===== config.mk =====
export PLATFORM = ihp-sg13g2
export DESIGN_NAME = hc165_reader_flat
export DESIGN_NICKNAME = d
export VERILOG_FILES = /design/src/rtl/hc165_pkg.sv /design/src/rtl/hc165_reader_if.sv /design/src/rtl/hc165_tick.sv /design/src/rtl/hc165_reader.sv /design/src/flat_wrapper.sv
export SDC_FILE = /design/constraint.sdc
export NUM_CORES = 1
export LEC_CHECK = 0
export ABC_AREA = 1
export BUFFER_PORTS_ARGS = -buffer_cell sg13g2_buf_2
export CAP_MARGIN = 0
export CELL_PAD_IN_SITES_DETAIL_PLACEMENT = 1
export CELL_PAD_IN_SITES_GLOBAL_PLACEMENT = 1
export CORE_ASPECT_RATIO = 0.9
export CORE_MARGIN = 24
export CORE_UTILIZATION = 41
export DETAILED_ROUTE_END_ITERATION = 8
export PLACE_DENSITY_LB_ADDON = 0.1
export SETUP_SLACK_MARGIN = 0.02
export SYNTH_ARGS = -nofsm -noshare
export SYNTH_HDL_FRONTEND = slang
export SYNTH_HIERARCHICAL = 1
export SYNTH_SLANG_ARGS = --single-unit

===== constraint.sdc =====
create_clock -name clk -period 0.91 [get_ports clk]
set_input_delay 0.091 -clock clk [delete_from_list [all_inputs] [get_ports clk]]
set_output_delay 0.091 -clock clk [all_outputs]
set_load 0.03 [all_outputs]

===== src/rtl/hc165_pkg.sv =====
// hc165_pkg: state encoding and counter sizing shared by the HC165 reader blocks.
package hc165_pkg;

    typedef enum logic [2:0] {
        IDLE     = 3'd0,
        LOAD     = 3'd1,
        SETTLE   = 3'd2,
        SHIFT_LO = 3'd3,
        SHIFT_HI = 3'd4,
        DONE     = 3'd5
    } state_t;

    // Counter width for values 0..n-1, never narrower than one bit.
    function automatic int cw(input int n);
        return (n <= 1) ? 1 : $clog2(n);
    endfunction

endpackage


===== src/rtl/hc165_reader_if.sv =====
// hc165_reader_if: chain pins plus the valid/ready word handshake of the HC165 reader.
interface hc165_reader_if #(
    parameter int W = 8
);
    logic         start;
    logic         busy;
    logic         shld;
    logic         sclk;
    logic         ser_in;
    logic [W-1:0] data_out;
    logic         valid;
    logic         ready;
    logic         overrun;

    modport master (
        input  start, ser_in, ready,
        output busy, shld, sclk, data_out, valid, overrun
    );

    modport slave (
        output start, ser_in, ready,
        input  busy, shld, sclk, data_out, valid, overrun
    );
endinterface


===== src/rtl/hc165_tick.sv =====
// hc165_tick: divider that fires every DIV cycles and restarts its period on demand.
module hc165_tick
    import hc165_pkg::*;
#(
    parameter int DIV = 4
) (
    input  logic clk,
    input  logic rst_n,
    input  logic restart,
    output logic tick
);
    localparam int CW = cw(DIV);
    localparam logic [CW-1:0] TOP = CW'(DIV - 1);

    logic [CW-1:0] cnt;

    assign tick = cnt == '0;

    always_ff @(posedge clk or negedge rst_n)
        if (!rst_n) cnt <= '0;
        else cnt <= (restart || tick) ? TOP : cnt - 1'b1;
endmodule


===== src/rtl/hc165_reader.sv =====
// hc165_reader: loads and shifts a daisy-chained HC165 string, presents the word via valid/ready.
// Define HC165_READER_AUTO_EN for free-running polling with overrun reporting.
module hc165_reader
    import hc165_pkg::*;
#(
    parameter int WIDTH   = 8,
    parameter int CHIPS   = 1,
    parameter int CLK_DIV = 4
) (
    input  logic clk,
    input  logic rst_n,
    hc165_reader_if.master bus
);
    localparam int TOTAL = WIDTH * CHIPS;
    localparam int IW = cw(TOTAL);
    localparam logic [IW-1:0] LAST = IW'(TOTAL - 1);

    state_t state, state_n;
    logic tick, cap, entry, go, hold;
    logic shld_q, sclk_q, valid_q;
    logic [IW-1:0] idx;
    logic [TOTAL-1:0] sbuf, word, data_q;

`ifdef HC165_READER_AUTO_EN
    logic unused_start;
    logic overrun_q;
    assign unused_start = bus.start;
    assign go = 1'b1;
    assign hold = 1'b0;
    assign bus.overrun = overrun_q;
    // A finished word replaces one nobody took; a same-edge accept is not a loss.
    always_ff @(posedge clk or negedge rst_n)
        if (!rst_n) overrun_q <= 1'b0;
        else overrun_q <= entry && valid_q && !bus.ready;
`else
    assign go = bus.start;
    assign hold = !(valid_q && bus.ready);
    assign bus.overrun = 1'b0;
`endif

    hc165_tick #(.DIV(CLK_DIV)) u_tick (
        .clk     (clk),
        .rst_n   (rst_n),
        .restart (state_n != state),
        .tick    (tick)
    );

    assign cap = state == SHIFT_LO && tick;
    assign entry = state_n == DONE && state != DONE;
    assign bus.busy = state != IDLE;
    assign bus.shld = shld_q;
    assign bus.sclk = sclk_q;
    assign bus.valid = valid_q;
    assign bus.data_out = data_q;

    // Buffer with the bit being sampled this cycle already merged in.
    always_comb begin
        word = sbuf;
        word[idx] = bus.ser_in;
    end

    always_comb begin
        state_n = state;
        case (state)
            IDLE:     state_n = go ? LOAD : IDLE;
            LOAD:     state_n = tick ? SETTLE : LOAD;
            SETTLE:   state_n = tick ? SHIFT_LO : SETTLE;
            SHIFT_LO: state_n = !tick ? SHIFT_LO : (idx == LAST) ? DONE : SHIFT_HI;
            SHIFT_HI: state_n = tick ? SHIFT_LO : SHIFT_HI;
            DONE:     state_n = hold ? DONE : IDLE;
            default:  state_n = IDLE;
        endcase
    end

    // Pin outputs follow the next state so they line up with the state they belong to.
    always_ff @(posedge clk or negedge rst_n)
        if (!rst_n) begin
            state   <= IDLE;
            idx     <= '0;
            sbuf    <= '0;
            data_q  <= '0;
            valid_q <= 1'b0;
            shld_q  <= 1'b1;
            sclk_q  <= 1'b0;
        end else begin
            state   <= state_n;
            shld_q  <= state_n != LOAD;
            sclk_q  <= state_n == SHIFT_HI;
            idx     <= (state == IDLE) ? '0 : (cap && idx != LAST) ? idx + 1'b1 : idx;
            sbuf    <= cap ? word : sbuf;
            data_q  <= entry ? word : data_q;
            valid_q <= entry || (valid_q && !bus.ready);
        end
endmodule


===== src/flat_wrapper.sv =====
// flat-port wrapper written by rule: the top's interface ports become plain ports
module hc165_reader_flat import hc165_pkg::*;
#(
    parameter int WIDTH   = 8,
    parameter int CHIPS   = 1,
    parameter int CLK_DIV = 4
)
  (clk, rst_n, bus_start, bus_ser_in, bus_ready, bus_busy, bus_shld, bus_sclk, bus_data_out, bus_valid, bus_overrun);
  hc165_reader_if #(.W(8)) bus_i ();
  input  logic clk;
  input  logic rst_n;
  input wire logic [$bits(bus_i.start)-1:0] bus_start;
  input wire logic [$bits(bus_i.ser_in)-1:0] bus_ser_in;
  input wire logic [$bits(bus_i.ready)-1:0] bus_ready;
  output wire logic [$bits(bus_i.busy)-1:0] bus_busy;
  output wire logic [$bits(bus_i.shld)-1:0] bus_shld;
  output wire logic [$bits(bus_i.sclk)-1:0] bus_sclk;
  output wire logic [$bits(bus_i.data_out)-1:0] bus_data_out;
  output wire logic [$bits(bus_i.valid)-1:0] bus_valid;
  output wire logic [$bits(bus_i.overrun)-1:0] bus_overrun;
  assign bus_i.start = bus_start;
  assign bus_i.ser_in = bus_ser_in;
  assign bus_i.ready = bus_ready;
  assign bus_busy = bus_i.busy;
  assign bus_shld = bus_i.shld;
  assign bus_sclk = bus_i.sclk;
  assign bus_data_out = bus_i.data_out;
  assign bus_valid = bus_i.valid;
  assign bus_overrun = bus_i.overrun;
  hc165_reader #(.WIDTH(WIDTH), .CHIPS(CHIPS), .CLK_DIV(CLK_DIV)) u_core (.clk(clk), .rst_n(rst_n), .bus(bus_i));
endmodule

Yosys cells after proc, flatten, opt, wreduce, memory -nomap -nowiden
Cells that the tools add are included.
- $add $sub $neg: 2
- equality and inequality tests: 12
- $lt $le $gt $ge: 2
- reductions and logical operators: 13
- multiplexer cells: 14
- operator list (operator ; number):
    3-bit case mux with 6 select lines ; 1
    3-bit equality test, second input constant ; 5
    3-bit 2-to-1 mux ; 5
    8-bit bitwise mux ; 1
    3-bit by 2-bit equality test with 1-bit output, second input constant ; 2
    1-bit logical AND ; 6
    3-bit inequality test, second input constant ; 2
    3-bit by 4-bit < comparator with 1-bit output, second input constant ; 1
    1-bit 2-to-1 mux ; 4
    2-bit 2-to-1 mux ; 2
    3-bit by 1-bit adder with 3-bit output, second input constant ; 1
    1-bit demux with 3-bit select ; 1
    3-bit by 1-bit equality test with 1-bit output, second input constant ; 1
    3-bit by 1-bit >= comparator with 1-bit output, second input constant ; 1
    3-bit zero test ; 1
    3-bit by 1-bit inequality test with 1-bit output, second input constant ; 1
    3-bit inequality test ; 1
    3-bit nonzero test ; 1
    2-bit zero test ; 1
    1-bit logical OR ; 2
    2-bit nonzero test ; 1
    2-bit by 1-bit subtractor with 2-bit output, second input constant ; 1
    1-bit zero test ; 1
- output and inout port bits: 13
- register bits: 27

Longest topological paths before layout
Gate-level depths: netlist (run 1).
- depth after elaboration: 7
- mapped depth: 12
- gate-level depth less buffers: 12

Modules after synthesis
Netlist (run 1), hierarchy kept.
- by module, submodules not included (module ; cells each ; area each (µm²) ; instances ; sequential area each (µm²)):
    hc165_reader ; 144 ; 2293.4 ; 1 ; 1224.7
    hc165_tick ; 7 ; 139.7 ; 1 ; 98.0

Worst setup path after synthesis (run 1)
No wires, ideal clock.
- path kind: reg-to-reg
- from: register u_core.u_tick.cnt[0]
- to: register u_core.u_tick.cnt[1]
- setup slack: -0.085 ns
- stages on the path, launching flop included: 11
- arrival time: 0.874 ns
- path buffers: 0
- setup time: 0.121 ns
- cell sequence: dfrbpq_1 nor2_2 inv_1 nand3_1 nand2_1 nor2b_1 nand3_1 nand2_1 nand2_1 a21oi_1 nand2_1
- word-level cells in the longest chain between the ends: 6
- elaborated cells on any way between the ends: 10
- classes of those cells: add/sub (1); eq/ne (1); mux (6); reduce/logical (2)
- ends and longest elaborated chain (element ; RTL line ; RTL):
    from (decl) ; hc165_tick.sv:15 ; logic [CW-1:0] cnt;
    from (signal assigned) ; hc165_tick.sv:21 ; else cnt <= (restart || tick) ? TOP : cnt - 1'b1;
    2-bit zero test * ; hc165_tick.sv:17 ; assign tick = cnt == '0;
    net u_core.tick ; hc165_reader.sv:19 ; logic tick, cap, entry, go, hold;
    3-bit 2-to-1 mux (tied with other cells) ; hc165_reader.sv:69 ; SHIFT_HI: state_n = tick ? SHIFT_LO : SHIFT_HI;
    3-bit case mux with 6 select lines ; hc165_reader.sv:64 ; case (state)
    3-bit inequality test ; hc165_reader.sv:44 ; .restart (state_n != state),
    1-bit logical OR * ; hc165_tick.sv:21 ;
    2-bit 2-to-1 mux * ; hc165_tick.sv:21 ;
Mark *: on every way through the listed nets, which the timed path passes. The rest lies on a longest branch.
A chain may end at the register's enable or synchronous reset.

Final worst setup path (run 1)
- from: register u_core.state[1]
- to: register u_core.u_tick.cnt[0]
- word-level cells in the longest chain between the ends: 5
- elaborated cells on any way between the ends: 10
- classes of those cells: eq/ne (6); mux (2); reduce/logical (2)
- ends and longest elaborated chain (element ; RTL line ; RTL):
    from (decl) ; hc165_reader.sv:18 ; state_t state, state_n;
    from (signal assigned) ; hc165_reader.sv:86 ; state <= state_n;
    3-bit equality test (tied with other cells) ; hc165_reader.sv:64 ;
    3-bit case mux with 6 select lines * ; hc165_reader.sv:64 ;
    net u_core.state_n[1] ; hc165_reader.sv:18 ;
    3-bit inequality test * ; hc165_reader.sv:44 ;
    1-bit logical OR * ; hc165_tick.sv:21 ;
    2-bit 2-to-1 mux * ; hc165_tick.sv:21 ;
Marks and branches as above.

==> metrics, run 1 <==
vias 1271; synth-to-layout area growth 33.0%; routed length on Metal4 about 5 um; Power, Total 2.10 mW; R2R depth 11; Post-Syn Area per Cell 16.1 um2; Hold-fix buffers, CTS 0; combinational fraction of design power 2.3%; fin util about 59%; total gr overflow 0; clock buffer count from CTS 5; htree depth 2; Tap Cells 0; initial antenna violation count 0; Post-DP Area 2880 um2; Pins Over Slew Limit 0; wire per inst 23.1 um; gp weighted congestion 0.460; final critical-path setup slack -0.226 ns; status complete, but fails checks; Cells after Synth 151; DR pass1 iterations 4; skew final 0.00736 ns; Crit Path Class flip-flop to flip-flop; Clock power frac 22.8%; CP arrival 1.22 ns; drc violations 0; Detailed Place HPWL 3.83 mm; first-pass GRT wire length 8.15 mm; Reg power frac 74.9%; Fin. Hold Viols 0; Die Y 121 um; IO Pins 18; Least-Margin Pin Slew 0.210 ns; max-fanout violation count 0; Crit Path Max Fanout 7; Syn Nets 156; Hold Path Depth 2; startpoint types flip-flop; clock-pin slew on the worst setup and hold paths 0.05 ns; post-route ant nets 0; Crit path required time 1.00 ns; PD cells 648 nW/um2; Cell Area, Synth approximately 2400 um2; failing checks negative setup slack; max_cap viols 0; Net Sw Power 0.294 mW; Total Wirelength between 5 and 6 mm; Vias/cell around 5.6; LEAKAGE about 140 nW; Finished Cell Area 3240 um2; RSZ-0062 raised after global routing yes; Nets 232; Sw Share 14.0%; CTS tree done; share of layout cells above drive strength 1 around a third; Worst-Skew Late Latency 0.20 ns; Setup-failing EPs final 27; drt first-iter violations 51; minimum clock period between 1 and 1.5 ns; FILL cells 400; std cell rows 18; Seq cells post-synth 27; post-synthesis sequential area ratio 54.4%; vias in the first global route 1404; Ant. Diodes 0; I/O Buffers 16; Cell variety after synth 25; Syn. warnings 5; core area 5520 um2; highest clock rate slightly below 0.9 GHz; Slew headroom 91.6%; Initial Utilization 44.1%; Int Power 1.80 mW; wire length on Metal2 2.71 mm; Num Clock Sinks 27; worst min-delay path category input pin to flip-flop; largest net degree at the start of global routing 9; CTS max path bufs 2; die area 15600 um2; WL Metal3 2.54 mm; critical path capture point type flip-flop; Die X 129 um; GR Util All Layers 4.78%; VDD IR-drop max roughly 6.5 mV; CTS Root Cell buf_4; final period utilization 125%
power groups by stage:
stage	clock, mW	sequential, mW	combinational [mW]
floorplan	0	1.59	0.0198
global placement	0	1.59	0.0468
detailed placement	0	1.59	0.0480
CTS	0.501	1.57	0.0485
global route	0.535	1.57	0.0544
finish	0.477	1.57	0.0489
per-stage QoR:
| step | setup slack, ns | hold WS, ns | cells | setup TNS, ns |
|---|---|---|---|---|
| finish | -0.226 | 0.0328 | 227 | -3.88 |
| global placement | -0.183 | 0.245 | 203 | -1.18 |
| floorplan | -0.0479 | 0.165 | 151 | -0.426 |
| global route | -0.311 | 0.0342 | 227 | -6.18 |
| CTS | -0.160 | 0.0284 | 225 | -2.25 |
| detailed placement | -0.231 | 0.242 | 203 | -1.79 |
cell type report:
cell class,count,area (um2),area share (%)
clock buffers,6,79.8,2.47
tie cells,1,7.26,0.224
clock inverters,1,5.44,0.168
inverters,15,112,3.48
flip-flops and latches,27,1330,41.1
multi-input cells,106,1040,32.1
repair buffers,71,662,20.5
flip-flops by register name (all words and copies together) (netlist names):
name                 count
u_core/bus.data_out      8
u_core/sbuf              8
u_core/idx               3
u_core/state             3
u_core/u_tick/cnt        2
u_core/bus.sclk          1
u_core/bus.shld          1
u_core/bus.valid         1
Yosys cell counts:
library cell	count	share of area, %
nand3_1	22	8.2
nand2_2	2	0.89
o21ai_1	12	4.5
nor2b_1	3	1.1
inv_8	1	0.75
and3_1	1	0.52
xnor2_1	1	0.60
tielo	1	0.30
nand2b_1	1	0.37
and2_1	1	0.37
a221oi_1	1	0.60
a21oi_2	1	0.60
nor2_1	6	1.8
buf_1	1	0.30
nor2_2	4	1.8
inv_2	2	0.60
a22oi_1	1	0.45
nor3_1	2	0.75
inv_4	1	0.45
dfrbpq_1	27	54
a21oi_1	3	1.1
mux2_2	6	4.9
nand2_1	39	12
inv_1	11	2.5
buf_4	1	0.60
routing by layer:
| layer | vias to the layer above | share of wire (%) | track usage (%) |
|---|---|---|---|
| Metal5 | - | 0 | 0 |
| Metal4 | 0 | 0.095 | 0 |
| Metal1 | 670 | - | - |
| Metal2 | 599 | 52 | 11.0 |
| Metal3 | 2 | 48 | 8.37 |
worst max-delay path, cell delays in order, from the launching register on:
cell	delay (ns)
dfrbpq_2	0.23
inv_2	0.05
nor2_2	0.09
nand3_1	0.11
nand2_2	0.06
buf_1	0.08
inv_2	0.03
nand2_2	0.04
xnor2_1	0.11
nand2_2	0.08
buf_1	0.07
nand2b_1	0.07
cells by family (layout without fill, tap and decap cells):
logic type / after synthesis / in the layout / synth area share [%]
AO/OA/AOI/OAI: 18 / 18 / 7.23
XOR/XNOR: 1 / 1 / 0.597
buffers and inverters: 17 / 93 / 5.15
flip-flops: 27 / 27 / 54.4
multiplexers: 6 / 6 / 4.92
other: 1 / 1 / 0.298
AND/OR/NAND/NOR: 81 / 81 / 27.4
timing repair:
item	4_1_cts	5_1_grt
pin swaps	12	11
setup buffers	16	9
gates resized for setup	19	19
endpoints found under the setup margin	25	27
worst paths after layout:
path	slack (ns)	from	to
min reg2reg	0.29	u_core/bus.data_out[1]$_DFFE_PN0P_	u_core/bus.data_out[1]$_DFFE_PN0P_
max in group asynchronous	0.51	rst_n	u_core/bus.data_out[0]$_DFFE_PN0P_
max reg2reg	-0.23	u_core/state[1]$_DFF_PN0_	u_core/u_tick/cnt[0]$_DFF_PN0_
max	-0.23	u_core/state[1]$_DFF_PN0_	u_core/u_tick/cnt[0]$_DFF_PN0_
min in group asynchronous	0.11	rst_n	u_core/sbuf[6]$_DFFE_PN0P_
min	0.03	bus_ready	u_core/bus.valid$_DFF_PN0_
layout by cell type (no fill, tap or decap):
master,instances
nor2b_2,2
nor2_1,3
inv_8,1
xnor2_1,1
buf_4,6
and3_1,1
a21oi_1,2
buf_8,6
dfrbpq_2,5
mux2_2,6
nor3_1,2
nor2_2,7
o21ai_1,12
inv_2,4
a22oi_1,1
buf_2,23
and2_1,1
nand3_1,22
inv_4,2
dfrbpq_1,22
nand2_1,29
a221oi_1,1
buf_1,42
tielo,1
nand2b_1,1
inv_1,9
nor2b_1,1
a21oi_2,2
nand2_2,12
(Power assumes the default switching activity.)
==> run 2: changes to the inputs <==
Settings changed: PLACE_DENSITY_LB_ADDON 0.1 to 0.2.
==> metrics, run 2 (same netlist as run 1, synthesis figures left out) <==
Post-DP Area 2850 um2; most frequent cells in the layout buf_1 (32), nand2_2 (24), buf_2 (23), nand3_1 (22), dfrbpq_1 (22); Pins Over Slew Limit 0; largest net degree at the start of global routing 9; Detailed Place HPWL 3.99 mm; status complete, but fails checks; initial antenna violation count 0; Ant. Diodes 0; Final Non-Filler Cells ~220; R2R Setup Slk -0.17 ns; first-pass GRT wire length 8.37 mm; max_cap viols 0; clock buffer count from CTS 5; critical path capture point type flip-flop; post-route ant nets 0; commonest non-fill, non-tap cell in the layout buf_1; Initial Utilization between 40% and 50%; R2R depth 6; fin util between 50% and 60%; IO Pins 18; VDD IR-drop max 4.37 mV; WL Metal3 2.36 mm; Vias/cell 5.62; RSZ-0062 raised after global routing yes; total negative setup slack -3.23 ns; Worst-Skew Late Latency approximately 0.2 ns; drt first-iter violations 50; Die Y 121 um; Multi-input gate area ~1100 um2; placed cells between 150 and 200; worst min-delay path category input pin to flip-flop; Nets approximately 220; LEAKAGE ~140 nW; Worst setup startpoint u_core/state[0]$_DFF_PN0_; Total Wirelength 5.35 mm; share of layout cells above drive strength 1 40.1%; synth-to-layout area growth 32.1%; Crit Path Class flip-flop to flip-flop; CTS max path bufs 2; std cell rows 18; drc violations 0; Hold WS 0.0406 ns; final critical-path setup slack -0.170 ns; WHS Endpoint u_core/bus.valid$_DFF_PN0_; CTS tree done; I/O Buffers 16; Hold Path Depth 2; Finished Cell Area between 3000 and 4000 um2; clock-pin slew on the worst setup and hold paths approximately 0.06 ns; die area 15600 um2; minimum clock period 1.08 ns; Crit path required time approximately 1 ns; Tap Cells 0; Crit Path Max Fanout 6; CTS Root Cell buf_4; Num Clock Sinks 27; DR pass1 iterations 4; Die X 129 um; PD cells around 660 nW/um2; wire length on Metal2 between 2 and 3 mm; failing checks negative setup slack; vias 1220; total gr overflow 0; wire per inst 24.7 um; htree depth 2; min-delay src bus_ready; reg-to-reg endpoint u_core/sbuf[6]$_DFFE_PN0P_; Fin. Hold Viols 0; highest clock rate about 0.93 GHz; FILL cells 380; GR Util All Layers between 4 and 5%; routed length on Metal4 approximately 60 um; CP arrival between 1 and 1.5 ns; gp weighted congestion 0.475; max-fanout violation count 0; skew final roughly 0.0095 ns; Least-Margin Pin Slew 0.227 ns; vias in the first global route 1314; Slew headroom 90.9%; final period utilization 119%; Setup-failing EPs final 26; startpoint types flip-flop; reg-to-reg critical path startpoint u_core/state[0]$_DFF_PN0_; sequential cell area 1330 um2; core area 5520 um2
-- run 2: repair_timing --
action	in CTS	in global routing
gates resized for setup	29	15
pin swaps	11	7
hold buffers	0	0
endpoints found under the setup margin	25	26
setup buffers	8	7
-- run 2: metrics by stage --
step	power, mW	setup WS (ns)
after floorplan	1.61	-0.0479
after global placement	1.64	-0.0784
after detailed placement	1.64	-0.174
after CTS	2.12	-0.126
after global routing	2.17	-0.236
final	2.11	-0.170
-- run 2: power breakdown --
| group | internal (mW) | switching, mW |
|---|---|---|
| clock network | 0.231 | 0.261 |
| registers | 1.57 | 0.00388 |
| logic | 0.0165 | 0.0325 |
-- run 2: layer usage --
metal / track usage (%) / vias to the layer above / share of wire, %
Metal1: - / 647 / -
Metal2: 12.0 / 558 / 55
Metal3: 7.79 / 15 / 44
Metal4: 0 / 0 / 1.1
Metal5: 0 / - / 0
-- run 2: layout make-up --
cell class,instances,area share (%)
clock inverter,1,0.169
tie,1,0.226
clock buffer,7,2.71
multi-input combinational,106,33.9
timing repair buffer,60,18.1
sequential,27,41.4
inverter,15,3.50
-- run 2: worst max-delay path by stage --
stage                                         end  slack (ns)  depth (start not counted)
6_report               u_core/sbuf[6]$_DFFE_PN0P_       -0.17                          6
2_1_floorplan           u_core/idx[1]$_DFFE_PN0P_       -0.05                          6
3_5_place_dp   u_core/bus.data_out[2]$_DFFE_PN0P_       -0.17                          9
4_1_cts                 u_core/idx[2]$_DFFE_PN0P_       -0.13                          7
3_3_place_gp       u_core/u_tick/cnt[1]$_DFF_PN0_       -0.08                         10
5_1_grt                 u_core/idx[2]$_DFFE_PN0P_       -0.24                          7
-- run 2: worst max-delay path: stages (launching register included) --
cell and delay, ns:
dfrbpq_2 0.22, buf_1 0.09, nand3_1 0.16, nor2_2 0.12
buf_2 0.10, buf_8 0.08, mux2_2 0.18
==> run 3: changes to the inputs <==
Settings changed: SKIP_CTS_REPAIR_TIMING set to 1.
==> metrics, run 3 (same netlist as run 1, synthesis figures left out) <==
status complete, but fails checks; failing checks negative setup slack; Total Wirelength 5.20 mm; synth-to-layout area growth 28.9%; Int Power 1.81 mW; min-delay src bus_ready; R2R depth 8; Vias/cell between 5 and 6; Die Y 121 um; Die X 129 um; Slew headroom just over 90%; VDD IR-drop max between 4 and 5 mV; I/O Buffers 16; Nets between 200 and 250; CP endpoint u_core/bus.data_out[6]$_DFFE_PN0P_; IO Pins 18; Crit Path Max Fanout 8; drt first-iter violations 79; Sw Share 14.1%; Worst-Skew Late Latency approximately 0.2 ns; first-pass GRT wire length roughly 8 mm; Detailed Place HPWL 3.99 mm; routed length on Metal4 76 um; worst min-delay path category input pin to flip-flop; Hold Path Depth 2; Setup-failing EPs final 23; CTS max path bufs 2; R2R Setup Slk -0.13 ns; combinational fraction of design power 2.3%; LEAKAGE 145 nW; WL Metal3 2.29 mm; max-fanout violation count 0; commonest non-fill, non-tap cell in the layout buf_1; reg-to-reg critical path startpoint u_core/state[0]$_DFF_PN0_; largest net degree at the start of global routing 9; wire per inst 24.5 um; Reg power frac 74.3%; Num Clock Sinks 27; total gr overflow 0; initial antenna violation count 0; Tap Cells 0; Ant. Diodes 0; share of layout cells above drive strength 1 38.2%; pre-CTS setup slack -0.174 ns; DR pass1 iterations 4; critical path capture point type flip-flop; post-route ant nets 0; Fin. Hold Viols 0; final period utilization 115%; Crit Path Class flip-flop to flip-flop; Least-Margin Pin Slew 0.227 ns; reg-to-reg endpoint u_core/bus.data_out[6]$_DFFE_PN0P_; Clock power frac 23.4%; CP arrival approximately 1.1 ns; Initial Utilization between 40 and 50%; Worst setup startpoint u_core/state[0]$_DFF_PN0_; GR Util All Layers 4.56%; wire length on Metal2 about 2.8 mm; std cell rows 18; clock-pin slew on the worst setup and hold paths approximately 0.060 ns; FILL cells 380; startpoint types flip-flop; Pins Over Slew Limit 0; total negative setup slack -2.03 ns; PD cells 673 nW/um2; final critical-path setup slack -0.135 ns; drc violations 0; CTS tree done; skew final 0.00965 ns; Net Sw Power 0.298 mW; htree depth 2; RSZ-0062 raised after global routing yes; most frequent cells in the layout buf_1 (29), dfrbpq_1 (23), buf_2 (22), nand3_1 (22), nand2_2 (21); gp weighted congestion around 0.47; core area between 5000 and 6000 um2; vias in the first global route 1280; highest clock rate 0.957 GHz; CTS Root Cell buf_4; vias 1193; minimum clock period about 1.0 ns; die area 15600 um2; max_cap viols 0; clock buffer count from CTS 5; Crit path required time between 0.9 and 1 ns
-- run 3: cell types whose count changed in the layout (fill, tap and decap cells not counted), moves of 2 or more --
cell     change
buf_1        -3
nand2_2      -3
buf_8        -2
nand2_1      +3
-- run 3: worst min-delay path by stage --
stage                                 endpoint  slack, ns
finish              u_core/bus.valid$_DFF_PN0_       0.04
global route        u_core/bus.valid$_DFF_PN0_       0.05
CTS                 u_core/bus.valid$_DFF_PN0_       0.03
detailed placement  u_core/bus.valid$_DFF_PN0_       0.24
global placement    u_core/bus.valid$_DFF_PN0_       0.24
floorplan           u_core/bus.valid$_DFF_PN0_       0.16
-- run 3: layout make-up --
type	instances	area [um2]	area share (%)
multi-input combinational	106	1070	34.2
sequential	27	1330	42.4
tie	1	7.26	0.231
clock inverter	1	5.44	0.174
timing repair buffer	55	519	16.5
clock buffer	7	87.1	2.78
inverter	15	114	3.64
-- run 3: per-layer routing --
| metal | global-route usage (%) | share of wire, % | vias to the layer above |
|---|---|---|---|
| Metal4 | 0 | 1.5 | 0 |
| Metal3 | 7.53 | 44 | 20 |
| Metal2 | 11.1 | 55 | 537 |
| Metal5 | 0 | 0 | - |
| Metal1 | - | - | 636 |
-- run 3: worst max-delay path, stage by stage, from the launching register on --
cell and delay, ns:
dfrbpq_2 0.23, inv_2 0.04, nor2_1 0.08, nand3_1 0.10, nor2b_2 0.11, nand2_2 0.06
buf_4 0.12, nand3_1 0.11, nand2_2 0.06
-- run 3: power groups by stage --
stage | registers [mW] | clock network (mW) | logic (mW)
finish | 1.57 | 0.493 | 0.0491
floorplan | 1.59 | 0 | 0.0198
global placement | 1.59 | 0 | 0.0461
CTS | 1.57 | 0.505 | 0.0494
global route | 1.57 | 0.548 | 0.0540
detailed placement | 1.59 | 0 | 0.0489
-- run 3: metrics by stage --
step	util [%]	hold slack (ns)	power [mW]	cell area, um2	std cells
2_1_floorplan	-	0.165	1.61	2450	151
3_3_place_gp	51.7	0.236	1.64	2850	197
5_1_grt	56.8	0.0519	2.17	3140	212
3_5_place_dp	51.7	0.240	1.64	2850	197
6_report	56.8	0.0408	2.11	3140	212
4_1_cts	53.4	0.0343	2.12	2940	205
